<file path="config.mk">
export PLATFORM = asap7
export DESIGN_NAME = fifo_rd_stream
export DESIGN_NICKNAME = d
export VERILOG_FILES = /design/src/rtl/fifo_rd_stream_pkg.sv /design/src/rtl/fifo_rd_buf.sv /design/src/rtl/fifo_rd_stream.sv
export SDC_FILE = /design/constraint.sdc
export NUM_CORES = 1
export LEC_CHECK = 0
export BUFFER_PORTS_ARGS = -buffer_cell BUFx2_ASAP7_75t_R
export CORE_ASPECT_RATIO = 1.2
export CORE_UTILIZATION = 28
export CORNER = WC
export DETAILED_ROUTE_END_ITERATION = 8
export HOLD_SLACK_MARGIN = 5.0
export SETUP_SLACK_MARGIN = 50.0
export SLEW_MARGIN = 5
export SYNTH_ARGS = -nofsm -noshare
export SYNTH_HDL_FRONTEND = slang
export SYNTH_SLANG_ARGS = --single-unit
export TNS_END_PERCENT = 5
</file>
<file path="constraint.sdc">
# times in ps, capacitances in fF
create_clock -name rd_clk -period 390 [get_ports rd_clk]
set_clock_uncertainty 10 [all_clocks]
set_input_delay 39 -clock rd_clk [delete_from_list [all_inputs] [get_ports rd_clk]]
set_output_delay 39 -clock rd_clk [all_outputs]
set_load 1 [all_outputs]
</file>
<file path="src/rtl/fifo_rd_stream_pkg.sv">
// Shared constants and helpers for the FIFO read-side stream drain.
// Covers the queue depth, ceil-log2 sizing and mod-3 pointer stepping.
package fifo_rd_stream_pkg;

  localparam int QDEPTH = 3;

  function automatic int clog2_min1(input int n);
    int w;
    w = 0;
    while ((1 << w) < n) w++;
    return (w < 1) ? 1 : w;
  endfunction

  function automatic logic [1:0] ptr_inc(input logic [1:0] p);
    return (p == 2'd2) ? 2'd0 : p + 2'd1;
  endfunction

endpackage

</file>
<file path="src/rtl/fifo_rd_buf.sv">
// Three-entry register queue with mod-3 pointers, occupancy and synchronous clear.
// Pushes into a full queue and pops from an empty queue are ignored.
module fifo_rd_buf
  import fifo_rd_stream_pkg::*;
#(
  parameter int DATA_WIDTH = 16
) (
  input  logic                  clk_i,
  input  logic                  rst_n_i,
  input  logic                  clear_i,
  input  logic                  push_i,
  input  logic [DATA_WIDTH-1:0] push_data_i,
  input  logic                  pop_i,
  output logic [DATA_WIDTH-1:0] head_data_o,
  output logic [1:0]            occ_o
);

  logic [DATA_WIDTH-1:0] mem_q [QDEPTH];
  logic [1:0]            wr_ptr_q, wr_ptr_d;
  logic [1:0]            rd_ptr_q, rd_ptr_d;
  logic [1:0]            occ_q, occ_d;
  logic                  push_ok, pop_ok;

  assign push_ok = push_i && (occ_q != 2'd3);
  assign pop_ok  = pop_i && (occ_q != 2'd0);

  always_comb begin
    wr_ptr_d = wr_ptr_q;
    rd_ptr_d = rd_ptr_q;
    occ_d    = occ_q;
    if (clear_i) begin
      wr_ptr_d = 2'd0;
      rd_ptr_d = 2'd0;
      occ_d    = 2'd0;
    end else begin
      if (push_ok) wr_ptr_d = ptr_inc(wr_ptr_q);
      if (pop_ok)  rd_ptr_d = ptr_inc(rd_ptr_q);
      occ_d = occ_q + {1'b0, push_ok} - {1'b0, pop_ok};
    end
  end

  always_ff @(posedge clk_i or negedge rst_n_i) begin
    if (!rst_n_i) begin
      wr_ptr_q <= 2'd0;
      rd_ptr_q <= 2'd0;
      occ_q    <= 2'd0;
    end else begin
      wr_ptr_q <= wr_ptr_d;
      rd_ptr_q <= rd_ptr_d;
      occ_q    <= occ_d;
    end
  end

  // Storage is reset so the head word reads as zero out of reset.
  always_ff @(posedge clk_i or negedge rst_n_i) begin
    if (!rst_n_i) begin
      for (int i = 0; i < QDEPTH; i++) mem_q[i] <= '0;
    end else if (!clear_i && push_ok) begin
      mem_q[wr_ptr_q] <= push_data_i;
    end
  end

  assign head_data_o = mem_q[rd_ptr_q];
  assign occ_o       = occ_q;

endmodule

</file>
<file path="src/rtl/fifo_rd_stream.sv">
// Drains a FIFO read port (1-cycle read latency) into a valid/ready stream
// through a 3-entry queue, with credit-based read issue and per-burst last flag.
module fifo_rd_stream
  import fifo_rd_stream_pkg::*;
#(
  parameter int DATA_WIDTH = 16,
  parameter int BURST_LEN  = 16
) (
  input  logic                  rd_clk,
  input  logic                  rd_rstn,
  input  logic                  flush,
  input  logic                  fifo_empty,
  input  logic [DATA_WIDTH-1:0] fifo_dout,
  output logic                  fifo_rd_en,
  output logic                  m_valid,
  input  logic                  m_ready,
  output logic [DATA_WIDTH-1:0] m_data,
  output logic                  m_last,
  output logic [1:0]            level
);

  localparam int              CNT_W    = clog2_min1(BURST_LEN);
  localparam logic [CNT_W-1:0] LAST_CNT = CNT_W'(BURST_LEN - 1);

  logic             inflight_q;
  logic [CNT_W-1:0] cnt_q, cnt_d;
  logic [1:0]       occ;
  logic             capture, pop;
  logic             credit_ok;

  // Outstanding reads count against queue space so a returning word always fits.
  assign credit_ok  = ({1'b0, occ} + {2'b0, inflight_q}) < 3'd3;
  assign fifo_rd_en = rd_rstn && !fifo_empty && !flush && credit_ok;

  assign capture = inflight_q && !flush;
  assign m_valid = (occ != 2'd0);
  assign pop     = m_valid && m_ready;
  assign level   = occ;
  assign m_last  = m_valid && (cnt_q == LAST_CNT);

  always_comb begin
    cnt_d = cnt_q;
    if (flush) begin
      cnt_d = '0;
    end else if (pop) begin
      cnt_d = (cnt_q == LAST_CNT) ? '0 : cnt_q + 1'b1;
    end
  end

  always_ff @(posedge rd_clk or negedge rd_rstn) begin
    if (!rd_rstn) begin
      inflight_q <= 1'b0;
      cnt_q      <= '0;
    end else begin
      inflight_q <= fifo_rd_en;
      cnt_q      <= cnt_d;
    end
  end

  fifo_rd_buf #(
    .DATA_WIDTH(DATA_WIDTH)
  ) u_buf (
    .clk_i      (rd_clk),
    .rst_n_i    (rd_rstn),
    .clear_i    (flush),
    .push_i     (capture),
    .push_data_i(fifo_dout),
    .pop_i      (pop),
    .head_data_o(m_data),
    .occ_o      (occ)
  );

endmodule
</file>
==> run summary, run 1 <==
Tmin final -> 440.4 ps
vias per cell -> 6.620
Seq/Total Area, Yosys -> 47.06%
failing checks -> negative setup slack
Worst-path clk slew -> 31 ps
clock buffer depth -> 2
share of Yosys cell area claimed by the top area cell type -> 47.06%
WHS -> 8.176 ps
CP max stage delay -> 106 ps
crit share post-route -> 112.9%
post-DR wirelength/cell -> 1.986 µm
drt first pass iters -> 3
commonest non-fill, non-tap cell in the layout -> BUFx2
Leak -> 589.6 nW
largest net degree at the start of global routing -> 60
worst-path cell chain -> BUFx6f -> NAND2x1 -> OA211x2 -> AO21x1 -> BUFx2
final hold vios -> 0
starting density of the core -> 28.63%
I/O pin cnt -> 42
crit path max fanout -> 19
first-pass GRT wire length -> 1805 µm
routability cong. -> 0.5250
Max-slew headroom -> 42.62%
clock latency on the worst-skew pair -> 90 ps
# diodes -> 0
root buf cell -> BUFx4
critical path endpoint category -> output port
Power Dens Cells -> 5730 nW/µm²
maximum vdd ir drop -> 0.001330 V
CTS sink count -> 59
vias -> 3780
worst hold-check path type -> input pin to flip-flop
max cap viols -> 0
commonest cells after routing, fill and taps aside -> BUFx2, DFFASRHQNx1, TIEHIx1
distinct cell type count after synthesis -> 28
FF-to-FF setup slack -> 13 ps
Worst-Margin Slew -> 183.6 ps
number of port buffers -> 41
Worst Path Arrival -> 391 ps
Layout Area Growth over Synthesis -> 23.90%
Setup CP Type -> flip-flop to output port
cts bufs inserted -> 9
share of layout cells above drive strength 1 -> 37.69%
Post-Syn Area -> 47.53 µm²
Yosys Warn Count -> 1
Post-Route Utilization -> 35.47%
unrepaired setup endpoints after global routing -> true
fin nets -> 483
main area contributors after synthesis -> DFFASRHQNx1, OA21x2, OR5x1
Routed Wire Length -> 1134 µm
Die Width -> 13.89 µm
Die H -> 16.27 µm
synthesized flop and latch total -> 59
cell taking the most area after synthesis -> DFFASRHQNx1
critical path's slowest cell -> DFFASRHQNx1
worst endpoint required time -> 341 ps
ANT nets after route -> 0
DRT iter0 DRCs -> 90
Pwr Total -> 0.0003374 W
area of the core -> 166.0 µm²
Setup WS post-layout -> -50.44 ps
startpoint types -> flip-flop
max-slew violation count -> 0
Synth Instances -> 342
GRT overflow -> 0
CTS tree -> done
Setup TNS -> -756.8 ps
vias in the first global route -> 3500
Avg Inst Size Synth -> 0.1390 µm²
htree depth -> 3
Rows -> 52
fmax -> 2270 MHz
All-Layer GR Usage -> 6.358%
detailed placement HPWL -> 780.1 µm
Die ar. -> 226.1 µm²
endpoints failing setup -> 18
status -> finished, violations left
Remaining DRCs -> 0
flip-flops by register name (all words and copies together) (netlist names):
| signal | count |
|---|---|
| inflight_q | 1 |
| u_buf.wr_ptr_q | 2 |
| u_buf.occ_o | 2 |
| u_buf.rd_ptr_q | 2 |
| cnt_q | 4 |
| u_buf.mem_q | 48 |
per-stage QoR:
| step | setup WS [ps] | cells | instance area (µm²) |
|---|---|---|---|
| after global routing | -65.83 | 571 | 58.89 |
| after CTS | -51.35 | 571 | 58.73 |
| final | -50.44 | 571 | 58.89 |
| after floorplan | 37.44 | 400 | 50.20 |
| after detailed placement | 16.54 | 535 | 55.07 |
| after global placement | 28.72 | 535 | 55.07 |
cells in the mapped netlist:
cell	number
DFFASRHQNx1	59
INVx1	59
OA21x2	38
OR5x1	32
AO21x1	28
BUFx2	22
AND4x1	19
OA211x2	17
NAND2x1	16
AO21x2	8
BUFx6f	7
NOR2x1	7
OR3x1	5
AND2x2	3
AND3x1	3
AOI21x1	3
BUFx3	3
AND4x2	2
AND5x1	2
AO31x2	1
AO32x1	1
INVx2	1
NOR3x1	1
OAI21x1	1
OR2x2	1
OR2x6	1
OR4x2	1
TIEHIx1	1
cells by family after synthesis:
family / count (synthesis) / synth area share [%]
AOI/OAI and AO/OA: 97 / 20.92
DFF: 59 / 47.06
buffers and inverters: 92 / 11.63
other: 1 / 0.09202
and+or+nand+nor: 93 / 20.31
report_power, final:
part / internal [W] / switching, W
Combinational: 0.0000502 / 0.0000396
Sequential: 0.000123 / 0.00000956
Clock: 0.0000651 / 0.0000494
per-layer routing:
layer  GRT usage [%]  wire length [µm]  vias to the layer above
M1                 -                 -                     1389
M2             14.35               424                     2134
M3             12.92               581                      226
M4             1.682                98                       31
M5             2.009                30                        0
M6                 0                 0                        0
M7                 0                 0                        -
final timing paths:
kind                                               start                     endpoint  cells after the start
max                        u_buf.rd_ptr_q[1]$_DFFE_PN0P_                    m_data[8]                      5
min                                         fifo_dout[9]  u_buf.mem_q[41]$_DFFE_PN0P_                      4
max reg2reg                u_buf.wr_ptr_q[0]$_DFFE_PN0P_  u_buf.mem_q[18]$_DFFE_PN0P_                      3
min reg2reg                  u_buf.mem_q[41]$_DFFE_PN0P_  u_buf.mem_q[41]$_DFFE_PN0P_                      1
max in group asynchronous                        rd_rstn  u_buf.mem_q[37]$_DFFE_PN0P_                      3
min in group asynchronous                        rd_rstn         cnt_q[0]$_DFFE_PN0P_                      3
worst max-delay path, delay by kind of cell (launching register included):
kind,cells,cell delay (ps)
AOI/OAI and AO/OA,2,88
buffers and inverters,2,82
and+or+nand+nor,1,19
DFF,1,106
area by class of cell:
type	count	area (µm²)
well taps	104	3.033
flip-flops and latches	59	22.37
fillers	820	107.1
clock buffers	16	1.823
inverters	60	2.683
multi-input cells	190	19.77
tie cells	59	2.581
repair buffers	83	6.634
timing repair:
| item | 4_1_cts | 5_1_grt |
|---|---|---|
| cloned | 0 | 0 |
| setup buffers | 0 | 0 |
| endpoints found under the hold margin | 77 | 0 |
| resized for setup | 20 | 7 |
| setup endpoints to repair | 70 | 73 |
| hold buffers | 20 | 0 |
| pin swaps | 58 | 24 |
No activity file was read; power rests on OpenSTA's default activity.
==> run 2, diff against run 1 <==
--- a/config.mk
+++ b/config.mk
@@ -6,11 +6,14 @@
 export NUM_CORES = 1
 export LEC_CHECK = 0
 export BUFFER_PORTS_ARGS = -buffer_cell BUFx2_ASAP7_75t_R
+export CELL_PAD_IN_SITES_DETAIL_PLACEMENT = 1
+export CELL_PAD_IN_SITES_GLOBAL_PLACEMENT = 2
 export CORE_ASPECT_RATIO = 1.2
-export CORE_UTILIZATION = 28
+export CORE_UTILIZATION = 30
 export CORNER = WC
 export DETAILED_ROUTE_END_ITERATION = 8
 export HOLD_SLACK_MARGIN = 5.0
+export PLACE_DENSITY_LB_ADDON = 0.1
 export SETUP_SLACK_MARGIN = 50.0
 export SLEW_MARGIN = 5
 export SYNTH_ARGS = -nofsm -noshare
==> constraint.sdc (replaced) <==
# times in ps, capacitances in fF
create_clock -name rd_clk -period 372 [get_ports rd_clk]
set_clock_uncertainty 10 [all_clocks]
set_input_delay 37.2 -clock rd_clk [delete_from_list [all_inputs] [get_ports rd_clk]]
set_output_delay 37.2 -clock rd_clk [all_outputs]
set_load 1 [all_outputs]
==> run summary, run 2 (synthesis gave the netlist of run 1 again) <==
busiest grt layer -> M2
cts bufs inserted -> 9
NetSw -> 0.0001008 W
root buf cell -> BUFx4
commonest cells after routing, fill and taps aside -> BUFx2, DFFASRHQNx1, TIEHIx1
vias in the first global route -> 3668
GRT overflow -> 0
area of the core -> 154.5 µm²
max-slew violation count -> 0
Worst-path clk slew -> 29 ps
startpoint types -> flip-flop
All-Layer GR Usage -> 7.856%
Seq pwr share -> 41.6%
Placed Cells incl. Taps -> 533
crit share post-route -> 115.8%
vias -> 3806
Rows -> 50
CTS tree -> done
sw frac -> 30.09%
FF/Latch Area -> 22.37 µm²
maximum vdd ir drop -> 0.001247 V
Clock Power Share -> 29.7%
fin nets -> 490
area of the multi-input gates -> 20.06 µm²
final hold vios -> 0
Layout Area Growth over Synthesis -> 25.15%
Gate power share -> 28.8%
Routed Wire Length -> 1313 µm
Die ar. -> 213.0 µm²
clock buffer depth -> 2
Max-slew headroom -> 41.38%
first-pass GRT wire length -> 2006 µm
M4 GRT Util -> 1.772%
Die Width -> 13.49 µm
starting density of the core -> 30.75%
ANT nets after route -> 0
failing checks -> negative setup slack
Setup TNS -> -981.9 ps
vias per cell -> 6.677
# diodes -> 0
Die H -> 15.79 µm
number of port buffers -> 41
Power Dens Cells -> 5633 nW/µm²
I/O pin cnt -> 42
endpoints failing setup -> 25
post-DR wirelength/cell -> 2.304 µm
fin cells -> 570
DRT iter0 DRCs -> 81
CTS sink count -> 59
share of layout cells above drive strength 1 -> 38.30%
worst endpoint required time -> 325 ps
Worst-Margin Slew -> 187.6 ps
clock latency on the worst-skew pair -> 88 ps
crit path max fanout -> 8
worst hold-check path type -> input pin to asynchronous set/reset pin
drt first pass iters -> 2
Remaining DRCs -> 0
routability cong. -> 0.5387
filler cell count -> 973
critical path endpoint category -> output port
Setup CP Type -> flip-flop to output port
Leak -> 614.4 nW
max cap viols -> 0
htree depth -> 3
M3 Usage GRT -> 16.61%
GR Layer Usage M2 -> 17.43%
Cell Int Power -> 0.0002336 W
Worst Path Arrival -> 383 ps
fmax -> 2322 MHz
unrepaired setup endpoints after global routing -> true
Top Registers -> u_buf.mem_q: 48 flops, cnt_q: 4 flops
detailed placement HPWL -> 805.7 µm
max FFs per register -> 48
Setup WS post-layout -> -58.68 ps
largest reg by FF count -> u_buf.mem_q
status -> finished, violations left
largest net degree at the start of global routing -> 60
Tmin final -> 430.7 ps
commonest non-fill, non-tap cell in the layout -> BUFx2
run 2: cell count changes in the layout (fill, tap and decap cells not counted), sizes merged:
| cell | delta |
|---|---|
| BUF | +2 |
| AND2 | +1 |
run 2: final timing paths:
| path | startpoint | depth (start not counted) | slack [ps] | to |
|---|---|---|---|---|
| max reg2reg | u_buf.occ_o[1]$_DFF_PN0_ | 3 | -1 | u_buf.mem_q[26]$_DFFE_PN0P_ |
| min in group rd_clk | fifo_dout[3] | 4 | 13 | u_buf.mem_q[35]$_DFFE_PN0P_ |
| min | rd_rstn | 3 | 10 | cnt_q[2]$_DFFE_PN0P_ |
| min reg2reg | u_buf.mem_q[41]$_DFFE_PN0P_ | 1 | 75 | u_buf.mem_q[41]$_DFFE_PN0P_ |
| max | u_buf.rd_ptr_q[1]$_DFFE_PN0P_ | 6 | -59 | m_data[7] |
| max in group asynchronous | rd_rstn | 3 | 283 | u_buf.mem_q[19]$_DFFE_PN0P_ |
run 2: power by group through the flow:
stage	combinational [W]	sequential (W)	clock [W]
after global placement	0.0000889	0.000141	0
after detailed placement	0.0000892	0.000142	0
after global routing	0.000102	0.000140	0.000106
final	0.0000964	0.000139	0.0000994
after CTS	0.0000961	0.000139	0.000102
after floorplan	0.0000662	0.000140	0
run 2: timing repair:
item | CTS | global route
gates resized for setup | 30 | 7
setup endpoints to repair | 76 | 78
setup buffers | 1 | 0
endpoints found under the hold margin | 75 | 0
gates cloned | 3 | 0
hold buffers | 21 | 0
pin swaps | 35 | 27
run 2: critical path: stages, from the launching register on:
cell and delay, ps:
DFFASRHQNx1 89, BUFx6f 38, BUFx12f 33, NAND2x1 14, OA211x2 54, AO21x1 34, BUFx2 30
run 2: final cells by class:
type / instances / share of cell area [%]
inverter: 60 / 4.461
timing repair buffer: 89 / 12.72
tie: 59 / 4.338
multi-input combinational: 191 / 33.73
tap: 100 / 4.902
clock buffer: 12 / 2.255
sequential: 59 / 37.60
run 2: through the flow:
stage | util, % | hold WS [ps] | total power [W] | area, µm² | setup WS (ps)
floorplan | - | -1.048 | 0.0002063 | 50.20 | 19.44
global placement | 35.62 | 62.52 | 0.0002302 | 55.05 | 5.760
detailed placement | 35.62 | 62.59 | 0.0002308 | 55.05 | 1.032
CTS | 38.34 | 7.526 | 0.0003365 | 59.25 | -63.78
global route | 38.49 | 6.926 | 0.0003490 | 59.49 | -75.92
finish | 38.49 | 10.34 | 0.0003351 | 59.49 | -58.68
run 2: routing by layer:
metal / wire, µm / vias to the layer above
M2: 527 / 2184
M3: 658 / 196
M1: - / 1400
M5: 30 / 0
M6: 0 / 0
M7: 0 / -
M4: 97 / 26
==> run 3, diff against run 2 <==
--- a/config.mk
+++ b/config.mk
@@ -5,6 +5,7 @@
 export SDC_FILE = /design/constraint.sdc
 export NUM_CORES = 1
 export LEC_CHECK = 0
+export ABC_CLOCK_PERIOD_IN_PS = 372
 export BUFFER_PORTS_ARGS = -buffer_cell BUFx2_ASAP7_75t_R
 export CELL_PAD_IN_SITES_DETAIL_PLACEMENT = 1
 export CELL_PAD_IN_SITES_GLOBAL_PLACEMENT = 2
==> constraint.sdc (replaced) <==
# times in ps, capacitances in fF
create_clock -name rd_clk -period 372 [get_ports rd_clk]
set_clock_uncertainty 10 [all_clocks]
set_input_delay 55.8 -clock rd_clk [delete_from_list [all_inputs] [get_ports rd_clk]]
set_output_delay 55.8 -clock rd_clk [all_outputs]
set_load 1 [all_outputs]
==> run summary, run 3 (synthesis gave the netlist of run 1 again) <==
M4 GRT Util -> 1.583%
FF-to-FF setup slack -> -0.6 ps
routability cong. -> 0.5277
startpoint types -> flip-flop
# diodes -> 0
clock latency on the worst-skew pair -> 90 ps
Worst R2R End -> u_buf.mem_q[26]$_DFFE_PN0P_
crit path to -> m_data[15]
cts bufs inserted -> 9
area of the core -> 154.5 µm²
largest reg by FF count -> u_buf.mem_q
CTS sink count -> 59
Power Dens Cells -> 5991 nW/µm²
Setup WS post-layout -> -79.39 ps
failing checks -> negative setup slack
number of port buffers -> 41
Placed Cells incl. Taps -> 537
Seq pwr share -> 38.9%
max-slew violation count -> 0
busiest grt layer -> M2
endpoints failing setup -> 24
vias in the first global route -> 3561
worst endpoint required time -> 306 ps
detailed placement HPWL -> 824.1 µm
NetSw -> 0.0001040 W
Worst Path Arrival -> 386 ps
vias per cell -> 6.624
pre-CTS setup slack -> 2.433 ps
commonest non-fill, non-tap cell in the layout -> BUFx2
Die H -> 15.79 µm
Worst-Margin Slew -> 185.0 ps
Routed Wire Length -> 1287 µm
CTS tree -> done
Max-slew headroom -> 42.20%
Die Width -> 13.49 µm
fin cells -> 569
WL M4 -> 60 µm
I/O pin cnt -> 42
worst hold-check path type -> input pin to flip-flop
max FFs per register -> 48
clock buffer depth -> 2
critical path endpoint category -> output port
Setup CP Type -> flip-flop to output port
Die ar. -> 213.0 µm²
first-pass GRT wire length -> 1951 µm
Post-Route Utilization -> 38.55%
Layout Area Growth over Synthesis -> 25.34%
ANT nets after route -> 0
htree depth -> 3
Leak -> 624.7 nW
All-Layer GR Usage -> 7.658%
fmax -> 2215 MHz
Top Registers -> u_buf.mem_q: 48 flops, cnt_q: 4 flops
crit share post-route -> 121.3%
wl on M2 -> 518 µm
Clock Power Share -> 34.9%
Cell Int Power -> 0.0002523 W
Worst R2R Start -> u_buf.wr_ptr_q[0]$_DFFE_PN0P_
starting density of the core -> 30.75%
crit path from -> u_buf.rd_ptr_q[1]$_DFFE_PN0P_
largest net degree at the start of global routing -> 60
Gate power share -> 26.2%
fin nets -> 485
vias -> 3769
filler cell count -> 983
drt first pass iters -> 2
GRT overflow -> 0
max cap viols -> 0
DRT iter0 DRCs -> 49
R2R depth -> 3
Worst-path clk slew -> 30 ps
commonest cells after routing, fill and taps aside -> BUFx2, DFFASRHQNx1, TIEHIx1
WHS -> 10.21 ps
Remaining DRCs -> 0
share of layout cells above drive strength 1 -> 38.38%
final hold vios -> 0
post-DR wirelength/cell -> 2.262 µm
Rows -> 50
status -> finished, violations left
sw frac -> 29.13%
Tmin final -> 451.4 ps
crit path max fanout -> 7
root buf cell -> BUFx4
unrepaired setup endpoints after global routing -> true
GR Layer Usage M2 -> 17.11%
maximum vdd ir drop -> 0.001233 V
Pwr Total -> 0.0003569 W
M3 Usage GRT -> 15.85%
Routed M3 length -> 670 µm
-- run 3: through the flow --
stage | TNS [ps] | area [µm²]
after global routing | -1885 | 59.57
final | -1364 | 59.57
after detailed placement | 0 | 55.64
after CTS | -1453 | 59.15
after floorplan | 0 | 50.36
after global placement | 0 | 55.64
-- run 3: repair_timing --
item,in CTS,in global routing
hold buffers,9,5
setup buffers,1,0
setup endpoints to repair,77,79
pin swaps,39,32
resized for setup,28,1
gates cloned,1,0
endpoints found under the hold margin,8,5
-- run 3: layer usage --
metal / vias up / part of all wire (%)
M1: 1393 / -
M2: 2191 / 40
M3: 152 / 52
M4: 33 / 4.7
M5: 0 / 3.0
M6: 0 / 0
M7: - / 0
-- run 3: worst min-delay path by stage --
stage / startpoint / end / slack [ps] / cells past startpoint
floorplan: rd_rstn / cnt_q[0]$_DFFE_PN0P_ / 18 / 0
global placement: u_buf.mem_q[35]$_DFFE_PN0P_ / u_buf.mem_q[35]$_DFFE_PN0P_ / 75 / 1
detailed placement: u_buf.mem_q[35]$_DFFE_PN0P_ / u_buf.mem_q[35]$_DFFE_PN0P_ / 76 / 1
CTS: fifo_dout[14] / u_buf.mem_q[46]$_DFFE_PN0P_ / 5 / 3
global route: fifo_dout[7] / u_buf.mem_q[39]$_DFFE_PN0P_ / 5 / 3
finish: flush / u_buf.occ_o[1]$_DFF_PN0_ / 10 / 3
-- run 3: area by class of cell --
type	count	area [µm²]	share of cell area [%]
sequential	59	22.37	37.54
multi-input combinational	190	19.71	33.09
timing repair buffer	85	7.407	12.43
tap	100	2.916	4.895
inverter	60	2.697	4.528
tie	59	2.581	4.332
clock buffer	16	1.895	3.182
-- run 3: power groups by stage --
stage	clock network, W	registers [W]	logic [W]
finish	0.000125	0.000139	0.0000933
detailed placement	0	0.000142	0.0000899
global placement	0	0.000141	0.0000896
CTS	0.000128	0.000139	0.0000931
floorplan	0	0.000140	0.0000662
global route	0.000133	0.000140	0.0000992
-- run 3: worst max-delay path, cell delays in order, from the launching register on --
cell	delay, ps
DFFASRHQNx1	89
BUFx6f	39
BUFx12f	31
NAND2x2	12
OA211x2	54
AO21x1	39
BUFx3	30
